## src/rtl/gauss_pair_mult.sv

```systemverilog
// gauss_pair_mult
// Final stage of a Box-Muller Gaussian generator. It multiplies the
// radius term f (Q4.12) by sin and by cos (Q0.16 magnitudes plus quadrant
// signs) and produces a pair of two's-complement Q4.11 samples.
//
// The upstream stages report completion with level-sticky done flags. Each
// flag is edge-detected. The operands are buffered in one pending slot per
// source, so a new pair can be collected while the previous pair waits on
// downstream backpressure.
//
// Output handshake (valid/ready):
//   out_valid rises together with the new gauss_x0/gauss_x1 values. While
//   out_valid=1, the data and out_valid stay stable until out_ready=1 is
//   seen on a rising edge. That edge is the transfer: out_valid drops,
//   sample_count increments and the block returns to IDLE. out_valid never
//   depends combinationally on out_ready.

module gauss_pair_mult #(
    parameter int ROUND_EN = 1
) (
    input  logic        clk,
    input  logic        reset,
    input  logic        enable,
    input  logic        sinAndCos_Done,
    input  logic [15:0] input_sin,
    input  logic [15:0] input_cos,
    input  logic        sin_neg,
    input  logic        cos_neg,
    input  logic        f_Done,
    input  logic [15:0] input_f,
    input  logic        out_ready,
    output logic        out_valid,
    output logic [15:0] gauss_x0,
    output logic [15:0] gauss_x1,
    output logic        busy,
    output logic [15:0] sample_count,
    output logic        drop_err,
    output logic [1:0]  state_dbg
);

    typedef enum logic [1:0] {
        S_IDLE = 2'd0,
        S_MUL  = 2'd1,
        S_RND  = 2'd2,
        S_OUT  = 2'd3
    } state_t;

    state_t state;

    // Edge history is stored as "armed" bits: armed = the done input was low
    // on the previous cycle. Reset clears them. A done input that is already
    // high when reset is released therefore cannot look like a fresh edge. It
    // must fall and rise again.
    logic sc_armed;
    logic f_armed;

    // Pending operand slots, filled on done edges.
    logic        flag_sc;
    logic        flag_f;
    logic [15:0] op_sin;
    logic [15:0] op_cos;
    logic        op_sneg;
    logic        op_cneg;
    logic [15:0] op_f;

    // Working copies. These are frozen for the duration of one pair.
    logic [15:0] w_sin;
    logic [15:0] w_cos;
    logic        w_sneg;
    logic        w_cneg;
    logic [15:0] w_f;

    // Q4.28 products.
    logic [31:0] p0;
    logic [31:0] p1;

    // Control decode
    logic sc_edge;
    logic f_edge;
    logic start;
    logic sc_load;
    logic f_load;
    logic sc_drop;
    logic f_drop;
    logic handshake;

    // Rounding / sign datapath
    logic        rnd0;
    logic        rnd1;
    logic [15:0] m0;
    logic [15:0] m1;
    logic [15:0] x0_val;
    logic [15:0] x1_val;

    // Decode done edges and decide whether each edge is loaded or dropped.
    always_comb begin
        sc_edge   = sinAndCos_Done & sc_armed;
        f_edge    = f_Done & f_armed;
        start     = (state == S_IDLE) & flag_sc & flag_f;
        // A slot that is being emptied by start can accept a new operand on
        // the same edge. The old value moves to the working registers.
        sc_load   = sc_edge & enable & (~flag_sc | start);
        f_load    = f_edge  & enable & (~flag_f  | start);
        sc_drop   = sc_edge & enable & flag_sc & ~start;
        f_drop    = f_edge  & enable & flag_f  & ~start;
        handshake = (state == S_OUT) & out_valid & out_ready;
    end

    // Magnitude with optional round-half-up, then apply the sign.
    // The largest product 0xFFFE0001 gives m = 0x7FFF, so no saturation is needed.
    // Negating 0 yields 0, so -0 is never emitted.
    always_comb begin
        rnd0   = (ROUND_EN != 0) & p0[16];
        rnd1   = (ROUND_EN != 0) & p1[16];
        m0     = {1'b0, p0[31:17]} + {15'd0, rnd0};
        m1     = {1'b0, p1[31:17]} + {15'd0, rnd1};
        x0_val = w_sneg ? (16'd0 - m0) : m0;
        x1_val = w_cneg ? (16'd0 - m1) : m1;
    end

    // Track each done input's previous level. This keeps updating even with enable=0.
    always_ff @(posedge clk or negedge reset) begin
        if (!reset) begin
            sc_armed <= 1'b0;
            f_armed  <= 1'b0;
        end else begin
            sc_armed <= ~sinAndCos_Done;
            f_armed  <= ~f_Done;
        end
    end

    // Pending operand slots, their flags and the sticky drop error.
    always_ff @(posedge clk or negedge reset) begin
        if (!reset) begin
            flag_sc  <= 1'b0;
            flag_f   <= 1'b0;
            op_sin   <= 16'd0;
            op_cos   <= 16'd0;
            op_sneg  <= 1'b0;
            op_cneg  <= 1'b0;
            op_f     <= 16'd0;
            drop_err <= 1'b0;
        end else begin
            if (sc_load) begin
                flag_sc <= 1'b1;
                op_sin  <= input_sin;
                op_cos  <= input_cos;
                op_sneg <= sin_neg;
                op_cneg <= cos_neg;
            end else if (start) begin
                flag_sc <= 1'b0;
            end

            if (f_load) begin
                flag_f <= 1'b1;
                op_f   <= input_f;
            end else if (start) begin
                flag_f <= 1'b0;
            end

            if (sc_drop || f_drop) begin
                drop_err <= 1'b1;
            end
        end
    end

    // Main sequencer: IDLE -> MUL -> RND -> OUT -> IDLE, with registered outputs.
    always_ff @(posedge clk or negedge reset) begin
        if (!reset) begin
            state        <= S_IDLE;
            busy         <= 1'b0;
            w_sin        <= 16'd0;
            w_cos        <= 16'd0;
            w_sneg       <= 1'b0;
            w_cneg       <= 1'b0;
            w_f          <= 16'd0;
            p0           <= 32'd0;
            p1           <= 32'd0;
            out_valid    <= 1'b0;
            gauss_x0     <= 16'd0;
            gauss_x1     <= 16'd0;
            sample_count <= 16'd0;
        end else begin
            case (state)
                S_IDLE: begin
                    if (start) begin
                        w_sin  <= op_sin;
                        w_cos  <= op_cos;
                        w_sneg <= op_sneg;
                        w_cneg <= op_cneg;
                        w_f    <= op_f;
                        busy   <= 1'b1;
                        state  <= S_MUL;
                    end
                end
                S_MUL: begin
                    p0    <= 32'(w_f) * 32'(w_sin);
                    p1    <= 32'(w_f) * 32'(w_cos);
                    state <= S_RND;
                end
                S_RND: begin
                    gauss_x0  <= x0_val;
                    gauss_x1  <= x1_val;
                    out_valid <= 1'b1;
                    state     <= S_OUT;
                end
                S_OUT: begin
                    if (handshake) begin
                        out_valid    <= 1'b0;
                        sample_count <= sample_count + 16'd1;
                        busy         <= 1'b0;
                        state        <= S_IDLE;
                    end
                end
                default: begin
                    busy      <= 1'b0;
                    out_valid <= 1'b0;
                    state     <= S_IDLE;
                end
            endcase
        end
    end

    assign state_dbg = state;

endmodule
```

## config.mk

```make
export PLATFORM = ihp-sg13g2
export DESIGN_NAME = gauss_pair_mult
export DESIGN_NICKNAME = d
export VERILOG_FILES = /design/src/rtl/gauss_pair_mult.sv
export SDC_FILE = /design/constraint.sdc
export NUM_CORES = 1
export LEC_CHECK = 0
export ABC_AREA = 1
export BUFFER_PORTS_ARGS = -buffer_cell sg13g2_buf_2
export CORE_MARGIN = 20
export CORE_UTILIZATION = 65
export CTS_CLUSTER_DIAMETER = 120
export CTS_CLUSTER_SIZE = 5
export DETAILED_ROUTE_END_ITERATION = 6
export PLACE_DENSITY = 0.83
export SKIP_LAST_GASP = 1
export SYNTH_ARGS = -nofsm -noshare
export SYNTH_HDL_FRONTEND = slang
export SYNTH_SLANG_ARGS = --single-unit
```

## constraint.sdc

```tcl
create_clock -name clk -period 4.7 [get_ports clk]
set_input_delay 0.94 -clock clk [delete_from_list [all_inputs] [get_ports clk]]
set_output_delay 0.94 -clock clk [all_outputs]
set_load 0.05 [all_outputs]
```

==> key figures, run 1 <==
Outcome
  • Status: complete, but fails checks
  • Failing checks: max-fanout violations

Setup path
  • Kind of critical path: reg2reg
  • Register-to-Register Setup Slack: ~0.5 ns
  • Required @ worst endpoint: approximately 5.0 ns
  • Startpoint class of the critical path: register
  • Cell mode on critical path: nand2_2
  • Max incr delay on CP: ~0.26 ns
  • CP max stage cell: dfrbpq_1
  • Crit path buf inv count: 3
  • WP data arrival: around 4.5 ns
  • CP Max Fanout: 7
  • Critical path's top delay family: XOR/XNOR gates
  • CP Capture Type: register

Global routing
  • Initial antenna violation count: 0
  • Largest net degree at the start of global routing: 17
  • First-pass GRT wire length: approximately 140,000 µm
  • Tot GR Track Use: 11.5%
  • Vias in the first global route: about 24,000
  • GR Overflow Total: 0

STA
  • Final worst path period share: 89.3%
  • TNS Setup: 0 ns
  • Fin. Hold Viols: 0
  • Clk_skew: approximately 0.012 ns
  • Final period demand of the worst path: roughly 4.2 ns
  • Slew Limit Fails: 0
  • RSZ-0062 raised after global routing: no
  • Setup violators final: 0
  • Worst Max-Slew Pin Slew: between 0.3 and 0.4 ns
  • F_max: ~240 MHz
  • Max-fanout violation count: 1
  • Relative slew slack: between 80 and 90%

Route
  • ANT nets after route: 0
  • First-iteration detailed-routing DRC count: around 1,100
  • Wire length on Metal3: around 37,000 µm
  • Wl on Metal2: approximately 47,000 µm
  • Vias/cell: between 5 and 6
  • Pre-Repair DR Iteration Count: 5
  • Wirelength, routed: 87,000 µm
  • # DRC: 0
  • DR vias: around 25,000
  • Routed len/inst: 19.5 µm
  • Metal4 routed WL: around 3500 µm

Clock tree
  • Setup Buffers After CTS: 0
  • CTS resizes: 0
  • Clock Pin Slew Worst Setup and Hold Paths: 0.03 ns
  • TritonCTS clock tree: built
  • Root buffer cell: buf_8
  • Sink Count: about 190
  • Hold buffer count at CTS: 0
  • Total clock buffers created by CTS: slightly below 50
  • CTS Buffer Depth: 3
  • H-tree Lvls: 5
  • Worst-Skew Late Latency: approximately 0.38 ns

Yosys
  • Synth Register Bits: 189
  • Xor and xnor area share after synthesis: between 20% and 30%
  • Combinational family with the most area after synthesis: simple AND/OR/NAND/NOR gates
  • Mapped Area: about 48,000 µm²
  • Seq/Total Area, Yosys: a little under a fifth
  • Unique masters post-synth: 32
  • Area contributors post-synth: dfrbpq_1 (19%), xnor2_1 (15%), nand2_1 (15%)
  • Compound-Gate Fraction of Synth Area: 10.7%
  • Post-Syn Area per Cell: approximately 11 µm²
  • Post-synth top area share: a little under a fifth
  • Yosys synthesis warning count: 1
  • Syn Nets: between 4,000 and 5,000
  • Post-synthesis mux area share: under 10%
  • Simple-Gate Fraction of Synth Area: 32.0%
  • Area leader, netlist: dfrbpq_1
  • Cells after Synth: around 4,300

Layout
  • Area Growth Syn to Fin: 3.08%
  • Commonest non-fill, non-tap cell in the layout: nand2_1
  • Most frequent cells in the layout: nand2_1 (973), xnor2_1 (509), inv_1 (477), nor2_1 (443), xor2_1 (355)
  • Fin nets: between 4,000 and 5,000
  • Diodes inserted: 0
  • Fraction of layout cells with a size suffix above 1: under 10%

Flow run
  • Maxcap violations: 0

Floorplanning
  • Die area: 98,100 µm²
  • Row cnt: between 70 and 80
  • Tap cell count: 0
  • Die width: approximately 310 µm
  • Core Area: ~73,000 µm²
  • Starting Density: about two thirds
  • # IOs: around 110
  • Chip Height: 313 µm

Place
  • Hpwl dp: 70,800 µm
  • GP Congestion: between 0.5 and 0.6
  • Input/output buffers: between 100 and 150

Min path
  • Hold Path Class: reg2reg
==> routing by layer <==
metal   track usage (%)  part of all wire [%]  up-vias
Metal3             18.3                    42      607
Metal4            0.169                   4.1       11
Metal1                -                     -    13632
Metal2             28.6                    54    10814
Metal5                0                  0.12        -
==> layout make-up <==
class | instances | area, µm²
fillers | 3912 | 23200
multi-input cells | 3430 | 34100
clock inverters | 3 | 16.3
clock buffers | 49 | 1500
repair buffers | 322 | 2540
inverters | 474 | 2580
flip-flops and latches | 189 | 9260
==> sequential cells by signal (all words and copies together) (netlist names) <==
signal,cells
w_sin,16
op_f,16
sc_armed,1
busy,1
flag_f,1
w_f,16
sample_count,16
op_cneg,1
op_cos,16
op_sin,16
w_cos,16
flag_sc,1
out_valid,1
w_sneg,1
state_dbg,2
gauss_x0,16
op_sneg,1
gauss_x1,16
w_cneg,1
drop_err,1
f_armed,1
p1,16
p0,16
==> worst paths after layout <==
check / from / endpoint / cells after the start
worst max register to register: w_f[1]$_DFFE_PN0P_ / p1[31]$_DFFE_PN0P_ / 33
worst max-delay path: w_f[1]$_DFFE_PN0P_ / p1[31]$_DFFE_PN0P_ / 33
min in group asynchronous: reset / w_cos[11]$_DFFE_PN0P_ / 1
worst min-delay path: sample_count[15]$_DFFE_PN0P_ / sample_count[15]$_DFFE_PN0P_ / 1
max in group asynchronous: reset / p0[19]$_DFFE_PN0P_ / 5
worst min register to register: sample_count[15]$_DFFE_PN0P_ / sample_count[15]$_DFFE_PN0P_ / 1
==> cells in the mapped netlist <==
master / number
dfrbpq_1: 189
buf_8: 29
buf_2: 45
nand2b_1: 131
a21oi_2: 4
mux2_1: 46
a21oi_1: 343
nand4_1: 4
nand2b_2: 3
nand2_2: 51
nand3_1: 142
nand3b_1: 10
buf_16: 14
nor3_1: 11
and3_1: 2
o21ai_1: 116
xor2_1: 355
or2_1: 7
xnor2_1: 509
a221oi_1: 1
nor2_2: 1
nor2b_2: 3
inv_1: 474
nor2b_1: 128
a22oi_1: 38
nand2_1: 973
and2_1: 66
buf_1: 82
buf_4: 17
nor2_1: 443
a21o_1: 41
nor4_1: 2
==> worst register-to-register path: cells and delay by family, from the launching register on <==
| kind | cells | stage delay, ns |
|---|---|---|
| XOR/XNOR | 10 | 1.74 |
| AND/OR/NAND/NOR | 18 | 1.51 |
| buffers and inverters | 3 | 0.38 |
| flip-flops | 1 | 0.26 |
| AO/OA/AOI/OAI | 2 | 0.19 |
==> cell families (layout without fill, tap and decap cells) <==
| kind of cell | count (synthesis) | after routing |
|---|---|---|
| AOI/OAI and AO/OA | 543 | 543 |
| xor gates and xnor gates | 864 | 864 |
| buffers and inverters | 661 | 848 |
| DFF | 189 | 189 |
| muxes | 46 | 46 |
| and+or+nand+nor | 1977 | 1977 |
==> per-stage QoR <==
stage	utilization [%]	hold WS, ns	cells	instance area (µm²)	setup slack, ns
after global routing	68.3	0.297	4467	50000	0.0888
after CTS	68.3	0.280	4467	50000	0.535
after floorplan	-	0.266	4280	48500	1.25
after detailed placement	66.2	0.272	4415	48500	0.653
final	68.3	0.275	4467	50000	0.505
after global placement	66.2	0.268	4415	48500	0.772
Power of run 1 is left out: the tool's default activity adds up to more than one toggle a clock period on the data nets, which glitch-free logic cannot reach.
==> inputs of run 2 (changes only) <==
--- a/config.mk
+++ b/config.mk
@@ -5,7 +5,6 @@
 export SDC_FILE = /design/constraint.sdc
 export NUM_CORES = 1
 export LEC_CHECK = 0
-export ABC_AREA = 1
 export BUFFER_PORTS_ARGS = -buffer_cell sg13g2_buf_2
 export CORE_MARGIN = 20
 export CORE_UTILIZATION = 65
==> key figures, run 2 <==
Route
  • Pre-Repair DR Iteration Count: 5 (unchanged)
  • Wirelength, routed: 108,000 µm (+25%)
  • Routed len/inst: 23.1 µm (+19%)
  • Vias/cell: 6.33 (+13%)
  • ANT nets after route: 0 (unchanged)
  • First-iteration detailed-routing DRC count: 1,740 (+64%)
  • # DRC: 0 (unchanged)
  • DR vias: 29,659 (+18%)

Layout
  • Fin nets: 4,741 (+4.8%)
  • Diodes inserted: 0 (unchanged)
  • Finished Layout Cells: 4,686 (+4.9%)
  • Fraction of layout cells with a size suffix above 1: 5.87% (+0.88 points)
  • Most frequent cells in the layout: nand2_1 (780), xnor2_1 (656), o21ai_1 (480), buf_1 (341), nor2_1 (298)
  • Area Growth Syn to Fin: 4.45%
  • Commonest non-fill, non-tap cell in the layout: nand2_1

Power
  • Cell Pwr Density: approximately 330 nW/µm²
  • Sequential Power Share: 19.4%
  • P_int: around 9.8 mW
  • Sw power: about 8.6 mW
  • Static leakage: around 1900 nW
  • Peak supply drop: around 18 mV
  • Total Power: between 15 and 20 mW
  • Comb pwr share: between 60 and 70%
  • Switch share: about 47%
  • Clk pwr share: between 10% and 20%

STA
  • Relative slew slack: 80.1% (-5.8 points)
  • Fin. Hold Viols: 0 (unchanged)
  • F_max: 215 MHz (-9.6%)
  • Final worst path period share: 98.7% (+9.5 points)
  • Max-fanout violation count: 1 (unchanged)
  • Clk_skew: 0.0367 ns (+0.0242 ns)
  • Worst Max-Slew Pin Slew: 0.499 ns (+0.145 ns)
  • RSZ-0062 raised after global routing: yes
  • Slew Limit Fails: 0 (unchanged)
  • Setup violators final: 0 (unchanged)
  • Final period demand of the worst path: 4.64 ns (+0.445 ns)

Yosys
  • Post-synth top area share: 17.7% (-1.4 points)
  • Xor and xnor area share after synthesis: 23.5% (-2.4 points)
  • Post-synthesis mux area share: 4.22% (+2.5 points)
  • Seq/Total Area, Yosys: 17.2% (-1.9 points)
  • Simple-Gate Fraction of Synth Area: 29.7% (-2.3 points)
  • Mapped Area: 53,800 µm² (+11%)
  • Cells after Synth: 4,539 (+6.1%)
  • Synth top cells by count: nand2_1 (780), xnor2_1 (656), o21ai_1 (480)
  • Area leader, netlist: xnor2_1
  • Cell with the most instances after synthesis: nand2_1
  • Combinational family with the most area after synthesis: simple AND/OR/NAND/NOR gates
  • Syn Nets: 4,595 (+6.0%)
  • Synth Register Bits: 189 (unchanged)
  • Area contributors post-synth: xnor2_1 (18%), dfrbpq_1 (17%), nand2_1 (11%)
  • Ys flop type: dfrbpq_1
  • Compound-Gate Fraction of Synth Area: 16.4% (+5.7 points)
  • Post-Syn Area per Cell: 11.8 µm² (+4.5%)
  • Unique masters post-synth: 36 (+13%)
  • Yosys synthesis warning count: 1 (unchanged)

Floorplanning
  • Tap cell count: 0 (unchanged)
  • Die width: 328 µm (+4.6%)
  • Row cnt: 75 (+5.6%)
  • Starting Density: 66.1% (-0.21 points)
  • Chip Height: 328 µm (+4.6%)
  • Core Area: 81,400 µm² (+11%)
  • Die area: 107,000 µm² (+9.4%)
  • # IOs: 109 (unchanged)

Setup path
  • Required @ worst endpoint: 4.90 ns (-0.07 ns)
  • Kind of critical path: reg2reg
  • Startpoint class of the critical path: register
  • Reg2reg start: w_f[1]$_DFFE_PN0P_
  • CP Max Fanout: 8 (+1)
  • WP data arrival: 4.84 ns (+0.38 ns)
  • CP max stage cell: xnor2_1
  • Max incr delay on CP: 0.28 ns (+0.02 ns)
  • Worst setup path startpoint: w_f[1]$_DFFE_PN0P_
  • Register-to-Register Setup Slack: 0.06 ns (-0.45 ns)
  • CP Capture Type: register

Place
  • Dpl cells: 4,560 (+3.3%)
  • Input/output buffers: 108 (unchanged)
  • GP Congestion: 0.515 (+1.1%)
  • Hpwl dp: 85,400 µm (+21%)

Clock tree
  • Clock Pin Slew Worst Setup and Hold Paths: 0.03 ns (about the same)
  • TritonCTS clock tree: built
  • CTS Buffer Depth: 3 (unchanged)
  • Root buffer cell: buf_16
  • Sink Count: 189 (unchanged)
  • Total clock buffers created by CTS: 49 (unchanged)
  • H-tree Lvls: 5 (unchanged)
  • Worst-Skew Late Latency: 0.33 ns (-0.05 ns)

Global routing
  • GR Overflow Total: 0 (unchanged)
  • Largest net degree at the start of global routing: 17 (unchanged)
  • Initial antenna violation count: 0 (unchanged)
  • Vias in the first global route: 27,552 (+13%)
  • Tot GR Track Use: 12.8% (+1.3 points)
  • First-pass GRT wire length: 170,000 µm (+19%)

Outcome
  • Failing checks: max-fanout violations
  • Status: complete, but fails checks

Min path
  • Worst Min Path Start: gauss_x0[9]$_DFFE_PN0P_
  • Hold Path Class: reg2reg

Flow run
  • Maxcap violations: 0 (unchanged)
-- run 2: kinds of logic after synthesis --
kind of cell    Yosys count
simple gates           1908
compound gates          905
mux                     125
flops                   189
buf+inv                 542
xor+xnor                870
-- run 2: timing repair --
action | 4_1_cts | 5_1_grt
setup endpoints to repair | 0 | 16
hold endpoints to repair | 0 | 0
resized for setup | 0 | 52
setup buffers | 0 | 74
hold buffers | 0 | 0
-- run 2: final timing paths --
path	endpoint	cells past startpoint
hold / removal	gauss_x0[9]$_DFFE_PN0P_	2
hold reg to reg	gauss_x0[9]$_DFFE_PN0P_	2
setup / recovery	p0[27]$_DFFE_PN0P_	32
max in group asynchronous	op_sin[0]$_DFFE_PN0P_	5
min in group asynchronous	sample_count[12]$_DFFE_PN0P_	1
setup reg to reg	p0[27]$_DFFE_PN0P_	32
-- run 2: power by group through the flow --
| stage | sequential (mW) | combinational, mW | clock (mW) |
|---|---|---|---|
| floorplan | 3.46 | 10.3 | 0 |
| global placement | 3.56 | 11.7 | 0 |
| detailed placement | 3.57 | 12.0 | 0 |
| CTS | 3.57 | 12.2 | 2.16 |
| global route | 3.64 | 13.9 | 2.24 |
| finish | 3.57 | 12.7 | 2.15 |
-- run 2: metrics by stage --
stage / utilization, % / cell area, µm² / setup slack, ns / hold WS, ns / TNS [ns]
finish: 69.0 / 56200 / 0.0593 / 0.282 / 0
floorplan: - / 53800 / 0.678 / 0.291 / 0
global placement: 65.3 / 53200 / 0.180 / 0.268 / 0
global route: 69.0 / 56200 / -0.132 / 0.292 / -0.712
detailed placement: 65.3 / 53200 / 0.0291 / 0.275 / 0
CTS: 68.1 / 55400 / 0.00888 / 0.283 / 0
-- run 2: worst max-delay path: cells and delay by family (launching register included) --
kind | cells | cell delay (ns)
simple gates | 8 | 1.08
buf+inv | 6 | 0.77
xor+xnor | 7 | 1.23
compound gates | 11 | 1.25
flops | 1 | 0.21
-- run 2: area by class of cell --
cell class              instances  area [µm²]
clock inverters                 3        16.3
repair buffers                526        4280
inverters                     111         606
multi-input cells            3808       39800
fillers                      4243       25200
clock buffers                  49        2220
flip-flops and latches        189        9270
-- run 2: layer usage --
metal / global-route usage, % / vias to the layer above / routed length [µm]
Metal2: 31.6 / 13260 / 54800
Metal1: - / 15267 / -
Metal5: 0 / - / 98
Metal4: 0.670 / 12 / 6920
Metal3: 20.2 / 1120 / 46500
(Power assumes the default switching activity.)
==> inputs of run 3 (changes only) <==
--- a/config.mk
+++ b/config.mk
@@ -7,12 +7,11 @@
 export LEC_CHECK = 0
 export BUFFER_PORTS_ARGS = -buffer_cell sg13g2_buf_2
 export CORE_MARGIN = 20
-export CORE_UTILIZATION = 65
+export CORE_UTILIZATION = 60
 export CTS_CLUSTER_DIAMETER = 120
 export CTS_CLUSTER_SIZE = 5
 export DETAILED_ROUTE_END_ITERATION = 6
-export PLACE_DENSITY = 0.83
-export SKIP_LAST_GASP = 1
+export PLACE_DENSITY = 0.8
 export SYNTH_ARGS = -nofsm -noshare
 export SYNTH_HDL_FRONTEND = slang
 export SYNTH_SLANG_ARGS = --single-unit
==> constraint.sdc (replaced) <==
create_clock -name clk -period 4.25 [get_ports clk]
set_input_delay 0.85 -clock clk [delete_from_list [all_inputs] [get_ports clk]]
set_output_delay 0.85 -clock clk [all_outputs]
set_load 0.05 [all_outputs]
==> key figures, run 3 (synthesized netlist as in run 2, its figures left out) <==
Outcome
  • Status: complete, but fails checks
  • Failing checks: max-fanout violations, negative setup slack

Floorplanning
  • Core Area: 88,200 µm² (+8.3%)
  • Tap cell count: 0 (unchanged)
  • Chip Height: 339 µm (+3.6%)
  • Die area: 115,000 µm² (+7.3%)
  • Starting Density: 61.0% (-5.1 points)
  • Row cnt: 78 (+4.0%)
  • # IOs: 109 (unchanged)
  • Die width: 339 µm (+3.6%)

STA
  • F_max: 226 MHz (+5.0%)
  • Fin. Hold Viols: 0 (unchanged)
  • RSZ-0062 raised after global routing: yes
  • Clk_skew: 0.0465 ns (+0.00976 ns)
  • Final period demand of the worst path: 4.42 ns (-0.222 ns)
  • Setup violators final: 16 (+16)
  • Worst Max-Slew Pin Slew: 0.595 ns (+0.0954 ns)
  • Slew Limit Fails: 0 (unchanged)
  • Max-fanout violation count: 1 (unchanged)
  • Final worst path period share: 104% (+5.2 points)
  • Final worst slack: -0.169 ns (-0.228 ns)
  • Relative slew slack: 76.3% (-3.8 points)

Place
  • Hpwl dp: 92,200 µm (+7.9%)
  • Placement-stage cell area: 56,900 µm² (+7.0%)
  • Input/output buffers: 108 (unchanged)
  • GP Congestion: 0.509 (-1.0%)
  • Dpl cells: 5,013 (+9.9%)

Layout
  • Diodes inserted: 0 (unchanged)
  • Fin nets: 5,231 (+10%)
  • Commonest non-fill, non-tap cell in the layout: nand2_1
  • Register area: 9280 µm² (+0.14%)
  • Multi-input gate area: 40,000 µm² (+0.52%)
  • Finished Layout Cells: 5,176 (+10%)
  • Fill count: 4,549 (+7.2%)
  • Fraction of layout cells with a size suffix above 1: 7.38% (+1.5 points)
  • Final Cell Area: 60,500 µm² (+7.7%)
  • Area Growth Syn to Fin: 12.5%
  • Core Util, Final: 68.6% (-0.39 points)
  • Most frequent cells in the layout: nand2_1 (769), buf_1 (768), xnor2_1 (656), o21ai_1 (480), nor2_1 (293)

Power
  • Total Power: 22.0 mW (+19%)
  • Peak supply drop: 10.4 mV (-41%)
  • Static leakage: 2080 nW (+11%)
  • Cell Pwr Density: 363 nW/µm² (+11%)

Global routing
  • Largest net degree at the start of global routing: 17 (unchanged)
  • Tot GR Track Use: 12.6% (-0.20 points)
  • First-pass GRT wire length: 182,000 µm (+7.1%)
  • Initial antenna violation count: 0 (unchanged)
  • Vias in the first global route: 29,580 (+7.4%)
  • GR Overflow Total: 0 (unchanged)

Setup path
  • CP Capture Type: register
  • Required @ worst endpoint: 4.45 ns (-0.45 ns)
  • Cell mode on critical path: o21ai_1
  • CP max stage cell: or4_1
  • Startpoint class of the critical path: register
  • CP Max Fanout: 5 (-3)
  • Kind of critical path: reg2reg
  • Max incr delay on CP: 0.22 ns (-0.06 ns)
  • WP data arrival: 4.62 ns (-0.22 ns)

Route
  • # DRC: 0 (unchanged)
  • Wirelength, routed: 116,000 µm (+7.5%)
  • Vias/cell: 6.12 (-3.3%)
  • First-iteration detailed-routing DRC count: 2,076 (+19%)
  • Pre-Repair DR Iteration Count: 5 (unchanged)
  • DR vias: 31,676 (+6.8%)
  • Routed len/inst: 22.5 µm (-2.7%)
  • ANT nets after route: 0 (unchanged)

Clock tree
  • Sink Count: 189 (unchanged)
  • Hold buffer count at CTS: 0 (unchanged)
  • CTS Buffer Depth: 3 (unchanged)
  • TritonCTS clock tree: built
  • Total clock buffers created by CTS: 49 (unchanged)
  • H-tree Lvls: 5 (unchanged)
  • Root buffer cell: buf_16
  • Clock Pin Slew Worst Setup and Hold Paths: 0.02 ns (about the same)
  • Worst-Skew Late Latency: 0.33 ns (about the same)

Min path
  • Hold Path Class: reg2reg

Flow run
  • Maxcap violations: 0 (unchanged)
run 3: repair_timing:
action	CTS	global route
cloned	0	0
setup buffers	56	65
pin swaps	57	118
endpoints found under the setup margin	14	20
endpoints found under the hold margin	0	0
resized for setup	41	80
run 3: final cells by class:
class / instances / area share (%)
inverters: 111 / 0.999
clock inverters: 3 / 0.0270
multi-input cells: 3808 / 66.0
repair buffers: 1016 / 13.9
flip-flops and latches: 189 / 15.3
clock buffers: 49 / 3.67
run 3: path summary, 6_finish.rpt:
check                           slack (ns)                     from                      end  cells after the start
worst max-delay path                 -0.17       w_f[4]$_DFFE_PN0P_       p1[29]$_DFFE_PN0P_                     35
worst max register to register       -0.17       w_f[4]$_DFFE_PN0P_       p1[29]$_DFFE_PN0P_                     35
worst min register to register        0.28  gauss_x0[2]$_DFFE_PN0P_  gauss_x0[2]$_DFFE_PN0P_                      2
worst min-delay path                  0.28  gauss_x0[2]$_DFFE_PN0P_  gauss_x0[2]$_DFFE_PN0P_                      2
min in group asynchronous             0.76                    reset  gauss_x0[1]$_DFFE_PN0P_                      1
max in group asynchronous             2.49                    reset     w_sin[4]$_DFFE_PN0P_                      5
run 3: worst max-delay path, delay by kind of cell, from the launching register on:
kind	cells	cell delay (ns)
AND/OR/NAND/NOR	4	0.56
AO/OA/AOI/OAI	17	1.85
buffers and inverters	8	0.74
XOR/XNOR	6	0.92
flip-flops	1	0.20
run 3: through the flow:
stage,TNS [ns],hold slack [ns],worst slack (ns)
floorplan,0,0.291,0.228
global placement,-0.732,0.269,-0.128
detailed placement,-1.71,0.274,-0.217
CTS,-0.000223,0.282,-0.000223
global route,-6.30,0.292,-0.498
finish,-1.50,0.279,-0.169
run 3: metal layers:
metal   vias to the layer above  track usage, %  routed length [µm]
Metal5                        -               0                 126
Metal4                       22           0.509                7900
Metal3                     1276            19.2               48300
Metal1                    16286               -                   -
Metal2                    14092            32.0               60200
run 3: power by group:
group	internal, mW	switching (mW)
clock network	1.67	0.696
logic	6.77	8.89
registers	3.42	0.517
